**src/rtl/fetch_unit.sv**
```systemverilog
// -----------------------------------------------------------------------------
// fetch_unit
// Instruction fetch stage. Owns the fetch PC, issues one word request per
// cycle to a fixed-latency instruction memory, tracks the in-flight requests
// in a tag pipe and hands {pc, instr} pairs to decode through a small FIFO.
// A redirect kills everything in flight, flushes the FIFO and reloads the PC.
//
// Ports
//   clk, rst_n        clock, asynchronous active-low reset
//   fetch_en          global fetch enable (0: issue nothing, still drain)
//   redirect_valid    single-cycle pulse, load redirect_pc
//   redirect_pc       new fetch PC, bits [1:0] ignored
//   imem_index        word index of the request (pc[31:2])
//   imem_en           request strobe
//   imem_rdata        returned instruction word
//   imem_rvalid       response strobe, IMEM_LAT cycles after imem_en
//   if_valid          head valid to decode
//   if_ready          decode accepts the head
//   if_pc, if_instr   head pc / instruction (hold last values when empty)
//   fetch_err         sticky: response strobe disagreed with the tag pipe
//
// State | meaning
// BOOT  | first cycle after reset, no request issued
// RUN   | normal fetch, issue whenever enabled and credit is available
// -----------------------------------------------------------------------------
module fetch_unit #(
   parameter logic [31:0] RESET_PC   = 32'h0000_0000,
   parameter int          FIFO_DEPTH = 4,
   parameter int          IMEM_LAT   = 2
) (
   input  logic        clk,
   input  logic        rst_n,
   input  logic        fetch_en,
   input  logic        redirect_valid,
   input  logic [31:0] redirect_pc,
   output logic [29:0] imem_index,
   output logic        imem_en,
   input  logic [31:0] imem_rdata,
   input  logic        imem_rvalid,
   output logic        if_valid,
   input  logic        if_ready,
   output logic [31:0] if_pc,
   output logic [31:0] if_instr,
   output logic        fetch_err
);

   localparam int PTR_W = $clog2(FIFO_DEPTH);
   localparam int CNT_W = $clog2(FIFO_DEPTH + 1);
   localparam int SUM_W = $clog2(FIFO_DEPTH + IMEM_LAT + 1);
   localparam logic [31:0] NOP_INSTR = 32'h0000_0013;

   typedef enum logic {
      BOOT,
      RUN
   } state_t;

   state_t             state_q;
   state_t             state_d;
   logic               issue;
   logic               credit_ok;
   logic [31:0]        pc_q;

   logic               pipe_issued [IMEM_LAT];
   logic               pipe_live   [IMEM_LAT];
   logic [31:0]        pipe_pc     [IMEM_LAT];
   logic [SUM_W-1:0]   live_cnt;
   logic               tail_issued;
   logic               tail_live;
   logic [31:0]        tail_pc;

   logic [31:0]        mem_pc    [FIFO_DEPTH];
   logic [31:0]        mem_instr [FIFO_DEPTH];
   logic [PTR_W-1:0]   wr_ptr;
   logic [PTR_W-1:0]   rd_ptr;
   logic [CNT_W-1:0]   fifo_count;
   logic               fifo_empty;
   logic               resp_push;
   logic               pop;
   logic               fifo_wr;
   logic               fifo_rd;

   logic [31:0]        hold_pc;
   logic [31:0]        hold_instr;
   logic               err_q;

   logic               unused_bits;
   assign unused_bits = ^redirect_pc[1:0];

   // ---------------------------------------------------------------- credit
   // The tail entry still counts as in flight: its push lands this cycle,
   // so counting it keeps fifo + in-flight <= FIFO_DEPTH at all times and
   // the FIFO can never be full when a response arrives.
   always_comb begin
      live_cnt = '0;
      for (int i = 0; i < IMEM_LAT; i++) begin
         live_cnt = live_cnt + SUM_W'(pipe_live[i]);
      end
   end

   assign credit_ok = (SUM_W'(fifo_count) + live_cnt) < SUM_W'(FIFO_DEPTH);

   // ------------------------------------------------------------------- FSM
   always_ff @(posedge clk or negedge rst_n) begin
      if (!rst_n) begin
         state_q <= BOOT;
      end else begin
         state_q <= state_d;
      end
   end

   always_comb begin
      state_d = state_q;
      issue   = 1'b0;
      case (state_q)
         BOOT: state_d = RUN;
         RUN:  issue   = fetch_en & ~redirect_valid & credit_ok;
      endcase
   end

   assign imem_en    = issue;
   assign imem_index = pc_q[31:2];

   // -------------------------------------------------------------------- PC
   always_ff @(posedge clk or negedge rst_n) begin
      if (!rst_n) begin
         pc_q <= RESET_PC;
      end else if (redirect_valid) begin
         pc_q <= {redirect_pc[31:2], 2'b00};
      end else if (issue) begin
         pc_q <= pc_q + 32'd4;
      end
   end

   // -------------------------------------------------------------- tag pipe
   // issued marks a slot where a response must arrive; live marks one whose
   // response is still wanted. A redirect clears live but keeps issued so
   // killed responses are still checked against their slot.
   always_ff @(posedge clk or negedge rst_n) begin
      if (!rst_n) begin
         for (int i = 0; i < IMEM_LAT; i++) begin
            pipe_issued[i] <= 1'b0;
            pipe_live[i]   <= 1'b0;
            pipe_pc[i]     <= '0;
         end
      end else begin
         pipe_issued[0] <= issue;
         pipe_live[0]   <= issue;
         pipe_pc[0]     <= pc_q;
         for (int i = 1; i < IMEM_LAT; i++) begin
            pipe_issued[i] <= pipe_issued[i-1];
            pipe_live[i]   <= pipe_live[i-1] & ~redirect_valid;
            pipe_pc[i]     <= pipe_pc[i-1];
         end
      end
   end

   assign tail_issued = pipe_issued[IMEM_LAT-1];
   assign tail_live   = pipe_live[IMEM_LAT-1];
   assign tail_pc     = pipe_pc[IMEM_LAT-1];

   always_ff @(posedge clk or negedge rst_n) begin
      if (!rst_n) begin
         err_q <= 1'b0;
      end else if (imem_rvalid != tail_issued) begin
         err_q <= 1'b1;
      end
   end

   assign fetch_err = err_q;

   // ------------------------------------------------------------------ FIFO
   // An arriving response falls straight through to decode when the FIFO is
   // empty; it is only written if decode does not take it the same cycle.
   assign resp_push  = tail_live & imem_rvalid & ~redirect_valid;
   assign fifo_empty = (fifo_count == '0);
   assign if_valid   = ~fifo_empty | resp_push;
   assign pop        = if_valid & if_ready & ~redirect_valid;
   assign fifo_wr    = resp_push & ~(fifo_empty & pop);
   assign fifo_rd    = pop & ~fifo_empty;

   always_comb begin
      if_pc    = hold_pc;
      if_instr = hold_instr;
      if (!fifo_empty) begin
         if_pc    = mem_pc[rd_ptr];
         if_instr = mem_instr[rd_ptr];
      end else if (resp_push) begin
         if_pc    = tail_pc;
         if_instr = imem_rdata;
      end
   end

   always_ff @(posedge clk) begin
      if (fifo_wr) begin
         mem_pc[wr_ptr]    <= tail_pc;
         mem_instr[wr_ptr] <= imem_rdata;
      end
   end

   always_ff @(posedge clk or negedge rst_n) begin
      if (!rst_n) begin
         wr_ptr     <= '0;
         rd_ptr     <= '0;
         fifo_count <= '0;
      end else if (redirect_valid) begin
         wr_ptr     <= '0;
         rd_ptr     <= '0;
         fifo_count <= '0;
      end else begin
         if (fifo_wr) begin
            wr_ptr <= wr_ptr + PTR_W'(1);
         end
         if (fifo_rd) begin
            rd_ptr <= rd_ptr + PTR_W'(1);
         end
         if (fifo_wr && !fifo_rd) begin
            fifo_count <= fifo_count + CNT_W'(1);
         end else if (!fifo_wr && fifo_rd) begin
            fifo_count <= fifo_count - CNT_W'(1);
         end
      end
   end

   // Whatever was shown last stays on if_pc/if_instr while nothing is valid.
   always_ff @(posedge clk or negedge rst_n) begin
      if (!rst_n) begin
         hold_pc    <= '0;
         hold_instr <= NOP_INSTR;
      end else begin
         hold_pc    <= if_pc;
         hold_instr <= if_instr;
      end
   end

endmodule

```
**config.mk**
```make
export PLATFORM = ihp-sg13g2
export DESIGN_NAME = fetch_unit
export DESIGN_NICKNAME = d
export VERILOG_FILES = /design/src/rtl/fetch_unit.sv
export SDC_FILE = /design/constraint.sdc
export NUM_CORES = 1
export LEC_CHECK = 0
export BUFFER_PORTS_ARGS = -buffer_cell sg13g2_buf_4
export CAP_MARGIN = 20
export CORE_ASPECT_RATIO = 1.5
export CORE_MARGIN = 18
export CORE_UTILIZATION = 58
export CTS_CLUSTER_DIAMETER = 120
export DETAILED_ROUTE_END_ITERATION = 10
export GPL_TIMING_DRIVEN = 0
export HOLD_SLACK_MARGIN = 0.05
export MAX_ROUTING_LAYER = Metal4
export PLACE_DENSITY = 0.81
export SYNTH_ARGS = -nofsm -noshare
export SYNTH_HDL_FRONTEND = slang
export SYNTH_SLANG_ARGS = --single-unit
export TNS_END_PERCENT = 10
```
**constraint.sdc**
```tcl
create_clock -name clk -period 1.6 [get_ports clk]
set_input_delay 0.4 -clock clk [delete_from_list [all_inputs] [get_ports clk]]
set_output_delay 0.4 -clock clk [all_outputs]
set_load 0.03 [all_outputs]
```
Word-level counts from Yosys, hierarchy flattened. Memories as Yosys holds them, arrays and structs flattened. Cells that the tools add are included.

Input port bits: 70. Bits in registers: 172. Bits in writable memories: 256. Memories: 2. Output and inout bits: 97.

Multiplexer cells: 16. $lt $le $gt $ge: 1. Add/sub/neg operators: 7. Reductions and logical operators: 9. Equality and inequality tests: 1. Bitwise operators: 14.

Memory list: mem_instr (words 4, bits a word 32, rd ports 1, clocked after Yosys merged registers in 0, write ports 1, RTL line 72) `logic [31:0] mem_instr [FIFO_DEPTH];`; mem_pc (words 4, bits a word 32, rd ports 1, clocked after Yosys merged registers in 0, write ports 1, RTL line 71) `logic [31:0] mem_pc [FIFO_DEPTH];`.

Operators by type and width (number): 2-to-1 mux 32 bit (6); adder 32 x 3 -> 32 bit (second input constant) (1); AND 1 bit (10); 2-to-1 mux 3 bit (3); 2-to-1 mux 2 bit (4); nonzero test 2 bit (3); adder 2 x 1 -> 2 bit (second input constant) (2); adder 3 x 1 -> 3 bit (second input constant) (1); adder 3 x 2 -> 3 bit (1); logical NOT 3 bit (1); < comparator 3 bit (second input constant) (1); 2-to-1 mux 1 bit (3); NOT 1 bit (3); nonzero test 3 bit (1); subtractor 3 x 1 -> 3 bit (second input constant) (1); adder 1 x 1 -> 2 bit (1); logical AND 1 bit (2); logical NOT 1 bit (2); inequality test 1 bit (1); bitwise OR 1 bit (1).

Logic depth before layout (Yosys ltp). Gate-level depths: netlist of run 1.

Depth after elaboration: 13. Gate-level depth with buffers: 9.

Worst setup path after synthesis of run 1. OpenSTA, ideal clock, no wires.

Path kind: input to output. Start: input redirect_valid. End: output if_instr[10]. Data arrival time: 1314 ps. Stages on the path: 7. Path slack: -114 ps. Path through: buf_1 nor2_1 buf_2 buf_2 buf_1 a21oi_1 o21ai_1.

Cells in the longest elaborated chain, start to end: 4.

Ends and longest elaborated chain: start, declared (RTL line 34) `input logic redirect_valid,`; NOT 1 bit (RTL line 174) `assign resp_push = tail_live & imem_rvalid & ~redirect_valid;`; AND 1 bit (RTL line 174); 2-to-1 mux 32 bit (RTL line 187) `end else if (resp_push) begin`; 2-to-1 mux 32 bit (RTL line 184) `if (!fifo_empty) begin`; end, declared (RTL line 43) `output logic [31:0] if_instr,`.

No other way between the ends.

Worst setup path after layout of run 1.
Start: input imem_rvalid. End: output if_pc[21].

Cells in the longest elaborated chain, start to end: 4.

Ends and longest elaborated chain: start, declared (RTL line 39) `input logic imem_rvalid,`; AND 1 bit (2 in a row) (RTL line 174); 2-to-1 mux 32 bit (RTL line 187); 2-to-1 mux 32 bit (RTL line 184); end, declared (RTL line 42) `output logic [31:0] if_pc,`.

No other way between the ends.

==> run summary, run 1 <==
Clk sink count - 414
Largest net degree at the start of global routing - 9
Initial Util - 58.7%
Worst setup margin - -0.359 ns
Die width - 229 um
H-tree Lvls - 3
FP Rows - 76
Largest family of logic cells by synthesized area - multiplexers
Register area share after synthesis - 62.5%
Worst EP arrival - 1.56 ns
Per-cell routed wire length - 36.0 um
Worst clock skew - 0.00569 ns
Share of layout cells above drive strength 1 - 22.3%
Area growth from synthesis to layout - 30.9%
Ys Warns - 1
PD cells - 641 nW/um^2
N_taps - 0
Global Route Usage Sum - 16.7%
Tcrit/Tclk final - 122%
Post-place instance area - 37400 sq um
Core area - 55300 sq um
Violated checks - setup timing
Compound-cell area share of the yosys netlist - 4.63%
Hold WC Path Type - register to register
Die ar. - 74700 sq um
Yosys reg bits - 414
Clock Power Share - 32.7%
Xor/xnor share of the synthesized area - 1.56%
Crit Path Category - input pin to primary output
ANT cells - 0
TritonRoute pass-1 iters - 5
Final setup fails - 69
Mapped Avg Cell Area - 25.3 sq um
Routability cong. - 0.624
Die Y - 326 um
Relative slew slack - 86.2%
Top-Level Pins - 167
Setup crit start kind - input pin
Worst Path Required - 1.20 ns
Via count - 12100
Via density - 6.29
CTS max path bufs - 3
Pins over their fanout limit - 0
Design Area, Final - 42500 sq um
Starting DRT DRC Count - 719
RSZ-0062 raised after global routing - yes
Crit path time final - 1.96 ns
TNS Setup - -16.89 ns
Layout net count - 1997
Top FF cell, synth - dfrbpq_1
Remaining DRCs - 0
Number of global-route vias before repair - 12900
Crit Path Max Fanout - 8
First-pass GRT wire length - 103000 um
Comb pwr share - 10.8%
Total grt overflow - 0
Worst slew pin tran - 0.346 ns
MaxCap Viol Count - 0
Reg area - 20300 sq um
Routed WL - 69400 um
Mux share of post-synthesis cell area - 21.4%
Post-Synthesis Cells - 1281
Critical Path End Type - primary output
Fin. Hold Viols - 0
Clock tree root buffer cell - buf_16
F_max - 510 MHz
Cts bufs inserted - 61
Leakage - 1210 nW
Latest clock arrival within the worst-skew pair - 0.28 ns
Sequential group share of total power - 56.5%
DR WL Metal3 - 26800 um
DRT Metal2 WL - 39500 um
Hold WS - 0.190 ns
Simple-gate share of the synthesized area - 6.62%
Wire length on Metal4 - 3060 um
Distinct cells, synth - 33
Mapped cell area - 32500 sq um
Status - complete, but fails checks
Detailed placer's ending HPWL - 50400 um
P_sw - 0.00477 W
Post-DRT Antenna Nets - 0
Peak supply drop - 51500 uV
Switching portion of total power - 17.5%
Count of pins over their slew limit - 0
Int Pwr - 0.0225 W
Fillers - 1923
Port buffer count - 162
Initial antenna violation count - 0
Clock slew at reported path FFs - 0.03 ns
Post-cts hold buffer count - 0
CTS tree - done
Multi-input logic area - 11200 sq um
-- cell type report --
class | instances | share of cell area [%]
sequential | 414 | 47.8
multi-input combinational | 760 | 26.5
timing repair buffer | 338 | 11.3
clock buffer | 65 | 6.94
tie | 249 | 4.25
buffer | 89 | 3.13
inverter | 14 | 0.179
clock inverter | 1 | 0.0171
-- critical path: stages --
cell and delay, ns:
buf_4 0.08, nand2_2 0.07, nor2_2 0.08, buf_8 0.09, buf_16 0.07, buf_16 0.07, buf_16 0.08, buf_16 0.07
buf_16 0.07, buf_8 0.07, a21oi_2 0.05, o21ai_1 0.15, buf_2 0.13, buf_8 0.08
-- power by group through the flow --
stage | Sequential, W | Combinational, W | Clock [W]
2_1_floorplan | 0.0154 | 0.00143 | 0
3_3_place_gp | 0.0155 | 0.00246 | 0
3_5_place_dp | 0.0155 | 0.00256 | 0
4_1_cts | 0.0154 | 0.00285 | 0.00891
5_1_grt | 0.0154 | 0.00315 | 0.00927
6_report | 0.0154 | 0.00294 | 0.00890
-- logic make-up after synthesis --
group / after synthesis
AOI/OAI and AO/OA: 163
xor gates and xnor gates: 35
buffers and inverters: 106
DFF: 414
muxes: 314
other: 1
and+or+nand+nor: 248
-- placed cells by master (no fill, tap or decap), drive strengths merged, types with 25 or more instances in the layout --
master    n
mux2    252
tiehi   249
xnor2    31
o21ai    89
mux4     62
nor2b    64
a21oi    68
nor2     25
buf     490
dfrbpq  414
nand2   108
-- through the flow --
step                instances  power, W  util (%)  setup WS, ns
CTS                      1933    0.0271      76.1        -0.341
global route             1930    0.0279      76.8        -0.456
global placement         1691    0.0179      66.3        -0.520
floorplan                1529    0.0169         -      -0.00839
detailed placement       1797    0.0180      67.7         -1.23
finish                   1930    0.0272      76.8        -0.359
-- routing by layer --
metal	GRT usage (%)	part of all wire (%)	vias up
Metal3	16.9	39	308
Metal5	-	0	-
Metal2	32.2	57	5817
Metal4	1.10	4.4	0
Metal1	-	-	6006
-- sequential cells by signal (all words and copies together), names as in the netlist --
name,cells
hold_instr,32
fetch_err,1
tail_issued,1
pipe_live,1
hold_pc,32
tail_live,1
mem_pc,120
state_q,1
rd_ptr,2
mem_instr,128
tail_pc,30
pipe_pc,30
fifo_count,3
wr_ptr,2
pc_q,30
-- worst paths after layout --
check	from	endpoint	slack [ns]	depth (start not counted)
max	imem_rvalid	if_pc[21]	-0.36	14
min	pipe_pc[35]	tail_pc[3]	0.19	0
max reg2reg	tail_live	hold_pc[21]	-0.29	21
min reg2reg	pipe_pc[35]	tail_pc[3]	0.19	0
max in group asynchronous	rst_n	hold_instr[5]	0.17	5
min in group asynchronous	rst_n	tail_pc[9]	0.56	2
-- cells in the mapped netlist, types with 12 or more instances --
| cell type | instances | area (sq um) |
|---|---|---|
| dfrbpq_1 | 414 | 20300 |
| mux2_1 | 252 | 4570 |
| nand2_1 | 107 | 777 |
| o21ai_1 | 89 | 807 |
| a21oi_1 | 68 | 617 |
| nor2b_1 | 64 | 581 |
| mux4_1 | 62 | 2360 |
| buf_1 | 46 | 334 |
| xnor2_1 | 31 | 450 |
| nor2_1 | 25 | 181 |
| buf_4 | 19 | 276 |
| buf_2 | 17 | 154 |
| inv_1 | 14 | 76.2 |
| nor3_1 | 12 | 109 |
-- timing repair --
item | 4_1_cts | 5_1_grt
pin swaps | 38 | 31
gates resized for setup | 203 | 62
cloned | 0 | 0
setup buffers | 73 | 23
endpoints found under the setup margin | 248 | 179
endpoints found under the hold margin | 0 | 0
Note: power is estimated with default switching activity, not from simulation.
==> inputs of run 2 (changes only) <==
--- a/config.mk
+++ b/config.mk
@@ -9,13 +9,12 @@
 export CAP_MARGIN = 20
 export CORE_ASPECT_RATIO = 1.5
 export CORE_MARGIN = 18
-export CORE_UTILIZATION = 58
+export CORE_UTILIZATION = 35
 export CTS_CLUSTER_DIAMETER = 120
 export DETAILED_ROUTE_END_ITERATION = 10
 export GPL_TIMING_DRIVEN = 0
 export HOLD_SLACK_MARGIN = 0.05
 export MAX_ROUTING_LAYER = Metal4
-export PLACE_DENSITY = 0.81
 export SYNTH_ARGS = -nofsm -noshare
 export SYNTH_HDL_FRONTEND = slang
 export SYNTH_SLANG_ARGS = --single-unit
==> run 2 against run 1 <==
- the run still ends with setup timing unresolved
- global-route usage down 5.8 points
- clock skew increased by 0.0045 ns
- count of clock-buffer cells in the layout is the same
- largest cell class unchanged
- highest routed layer unchanged
==> run summary, run 2 (same netlist as run 1, synthesis figures left out) <==
Worst clock skew - 0.0102 ns
Final setup fails - 68
Die ar. - 116000 sq um
Clock slew at reported path FFs - 0.03 ns
Core area - 91900 sq um
Detailed placer's ending HPWL - 53900 um
Cell Chain, Critical Path - nand2_2, nor2_2, buf_8, buf_16, buf_16, buf_16, buf_16, buf_16, a21oi_2, o21ai_1, buf_2, buf_8
DR WL Metal3 - 31200 um
Initial Util - 35.3%
TNS Setup - -15.14 ns
Worst EP arrival - 1.52 ns
Port buffer count - 162
Crit Path Category - register to primary output
Starting DRT DRC Count - 456
Status - complete, but fails checks
Commonest non-fill, non-tap cell in the layout - dfrbpq_1
Dpl cells - 1798
Clk sink count - 414
H-tree Lvls - 3
Cts bufs inserted - 61
Max reg flops - 128
Crit Path Max Fanout - 8
Via count - 11500
Via density - 5.99
CTS max path bufs - 3
Tcrit/Tclk final - 120%
Global Route Usage Sum - 10.9%
Largest net degree at the start of global routing - 9
Routed WL - 70400 um
RSZ-0062 raised after global routing - yes
Worst slew pin tran - 0.301 ns
Relative slew slack - 88.0%
Hold WC Path Type - register to register
Routability cong. - 0.660
Post-DRT Antenna Nets - 0
Largest Register - mem_instr
Power, Total - 0.0273 W
Hold WS - 0.190 ns
TritonRoute pass-1 iters - 4
Count of pins over their slew limit - 0
Violated checks - setup timing
Biggest regs - mem_instr x128, mem_pc x120
Remaining DRCs - 0
Setup crit start kind - register
Crit-path slowest cell - dfrbpq_1
Most frequent cells in the layout - 408 x dfrbpq_1, 252 x mux2_1, 249 x tiehi
Share of layout cells above drive strength 1 - 23.4%
Delay of the slowest critical-path stage - 0.19 ns
Multi-input logic area - 11400 sq um
Total grt overflow - 0
Clock tree root buffer cell - buf_16
PD cells - 636 nW/um^2
Leakage - 3440 nW
Pre-CTS setup slack - -1.33 ns
Per-cell routed wire length - 36.6 um
Fin. Hold Viols - 0
MaxCap Viol Count - 0
Number of global-route vias before repair - 12700
Critical Path End Type - primary output
Latest clock arrival within the worst-skew pair - 0.29 ns
FP Rows - 98
Peak supply drop - 7890 uV
Initial antenna violation count - 0
Final non-filler cell total - 1922
N_taps - 0
CTS tree - done
ANT cells - 0
Pins over their fanout limit - 0
Wire length on Metal4 - 821 um
Worst Path Required - 1.20 ns
Post-cts hold buffer count - 0
Worst setup margin - -0.317 ns
Most used cell, CP - buf_16
Crit-path leading delay family - buffers and inverters
Reg area - 20300 sq um
DRT Metal2 WL - 38400 um
Worst path buffer plus inverter count - 8
F_max - 522 MHz
Die width - 285 um
First-pass GRT wire length - 103000 um
Die Y - 409 um
Crit path time final - 1.92 ns
Top-Level Pins - 167
Fillers - 5012
Layout net count - 1989
Area growth from synthesis to layout - 32.0%
run 2: changes by cell type in the layout (fill, tap and decap cells not counted), sizes merged:
| cell | delta |
|---|---|
| buf | -8 |
run 2: repair_timing:
action	CTS	global route
cloned	0	0
endpoints found under the hold margin	0	0
setup buffers	54	19
pin swaps	50	53
setup endpoints to repair	381	266
gates resized for setup	252	66
run 2: worst reg2reg max path: cells and delay by family, from the launching register on:
kind	cells	stage delay, ns
buf+inv	17	1.18
simple gates	2	0.15
flops	1	0.19
compound gates	2	0.17
run 2: per-layer routing:
layer	vias to the layer above	track usage (%)	share of wire, %
Metal1	5993	-	-
Metal4	0	0.0148	1.2
Metal5	-	-	0
Metal2	5406	19.8	55
Metal3	114	12.5	44
run 2: path summary, 6_finish.rpt:
check	end	slack [ns]	cells after the start	startpoint
setup / recovery	if_instr[6]	-0.32	12	tail_live
hold / removal	tail_pc[28]	0.19	0	pipe_pc[60]
setup reg to reg	hold_instr[16]	-0.22	21	tail_live
hold reg to reg	tail_pc[28]	0.19	0	pipe_pc[60]
max in group asynchronous	tail_pc[23]	0.20	5	rst_n
min in group asynchronous	pc_q[3]	0.73	3	rst_n
run 2: layout make-up:
cell class	count	share of cell area, %
sequential	414	47.3
multi-input combinational	760	26.5
timing repair buffer	333	11.2
clock buffer	65	6.88
tie	249	4.22
buffer	86	3.60
inverter	14	0.178
clock inverter	1	0.0169
run 2: power breakdown:
group          total (W)  internal (W)  switching, W
combinational    0.00290       0.00143       0.00147
clock            0.00898       0.00590       0.00308
sequential        0.0154        0.0151      0.000274
total             0.0273        0.0224       0.00482
run 2: per-stage QoR:
| stage | area [sq um] | utilization [%] |
|---|---|---|
| detailed placement | 37500 | 40.7 |
| global placement | 36700 | 39.9 |
| finish | 42900 | 46.6 |
| global route | 42900 | 46.6 |
| CTS | 42300 | 46.0 |
| floorplan | 34300 | - |
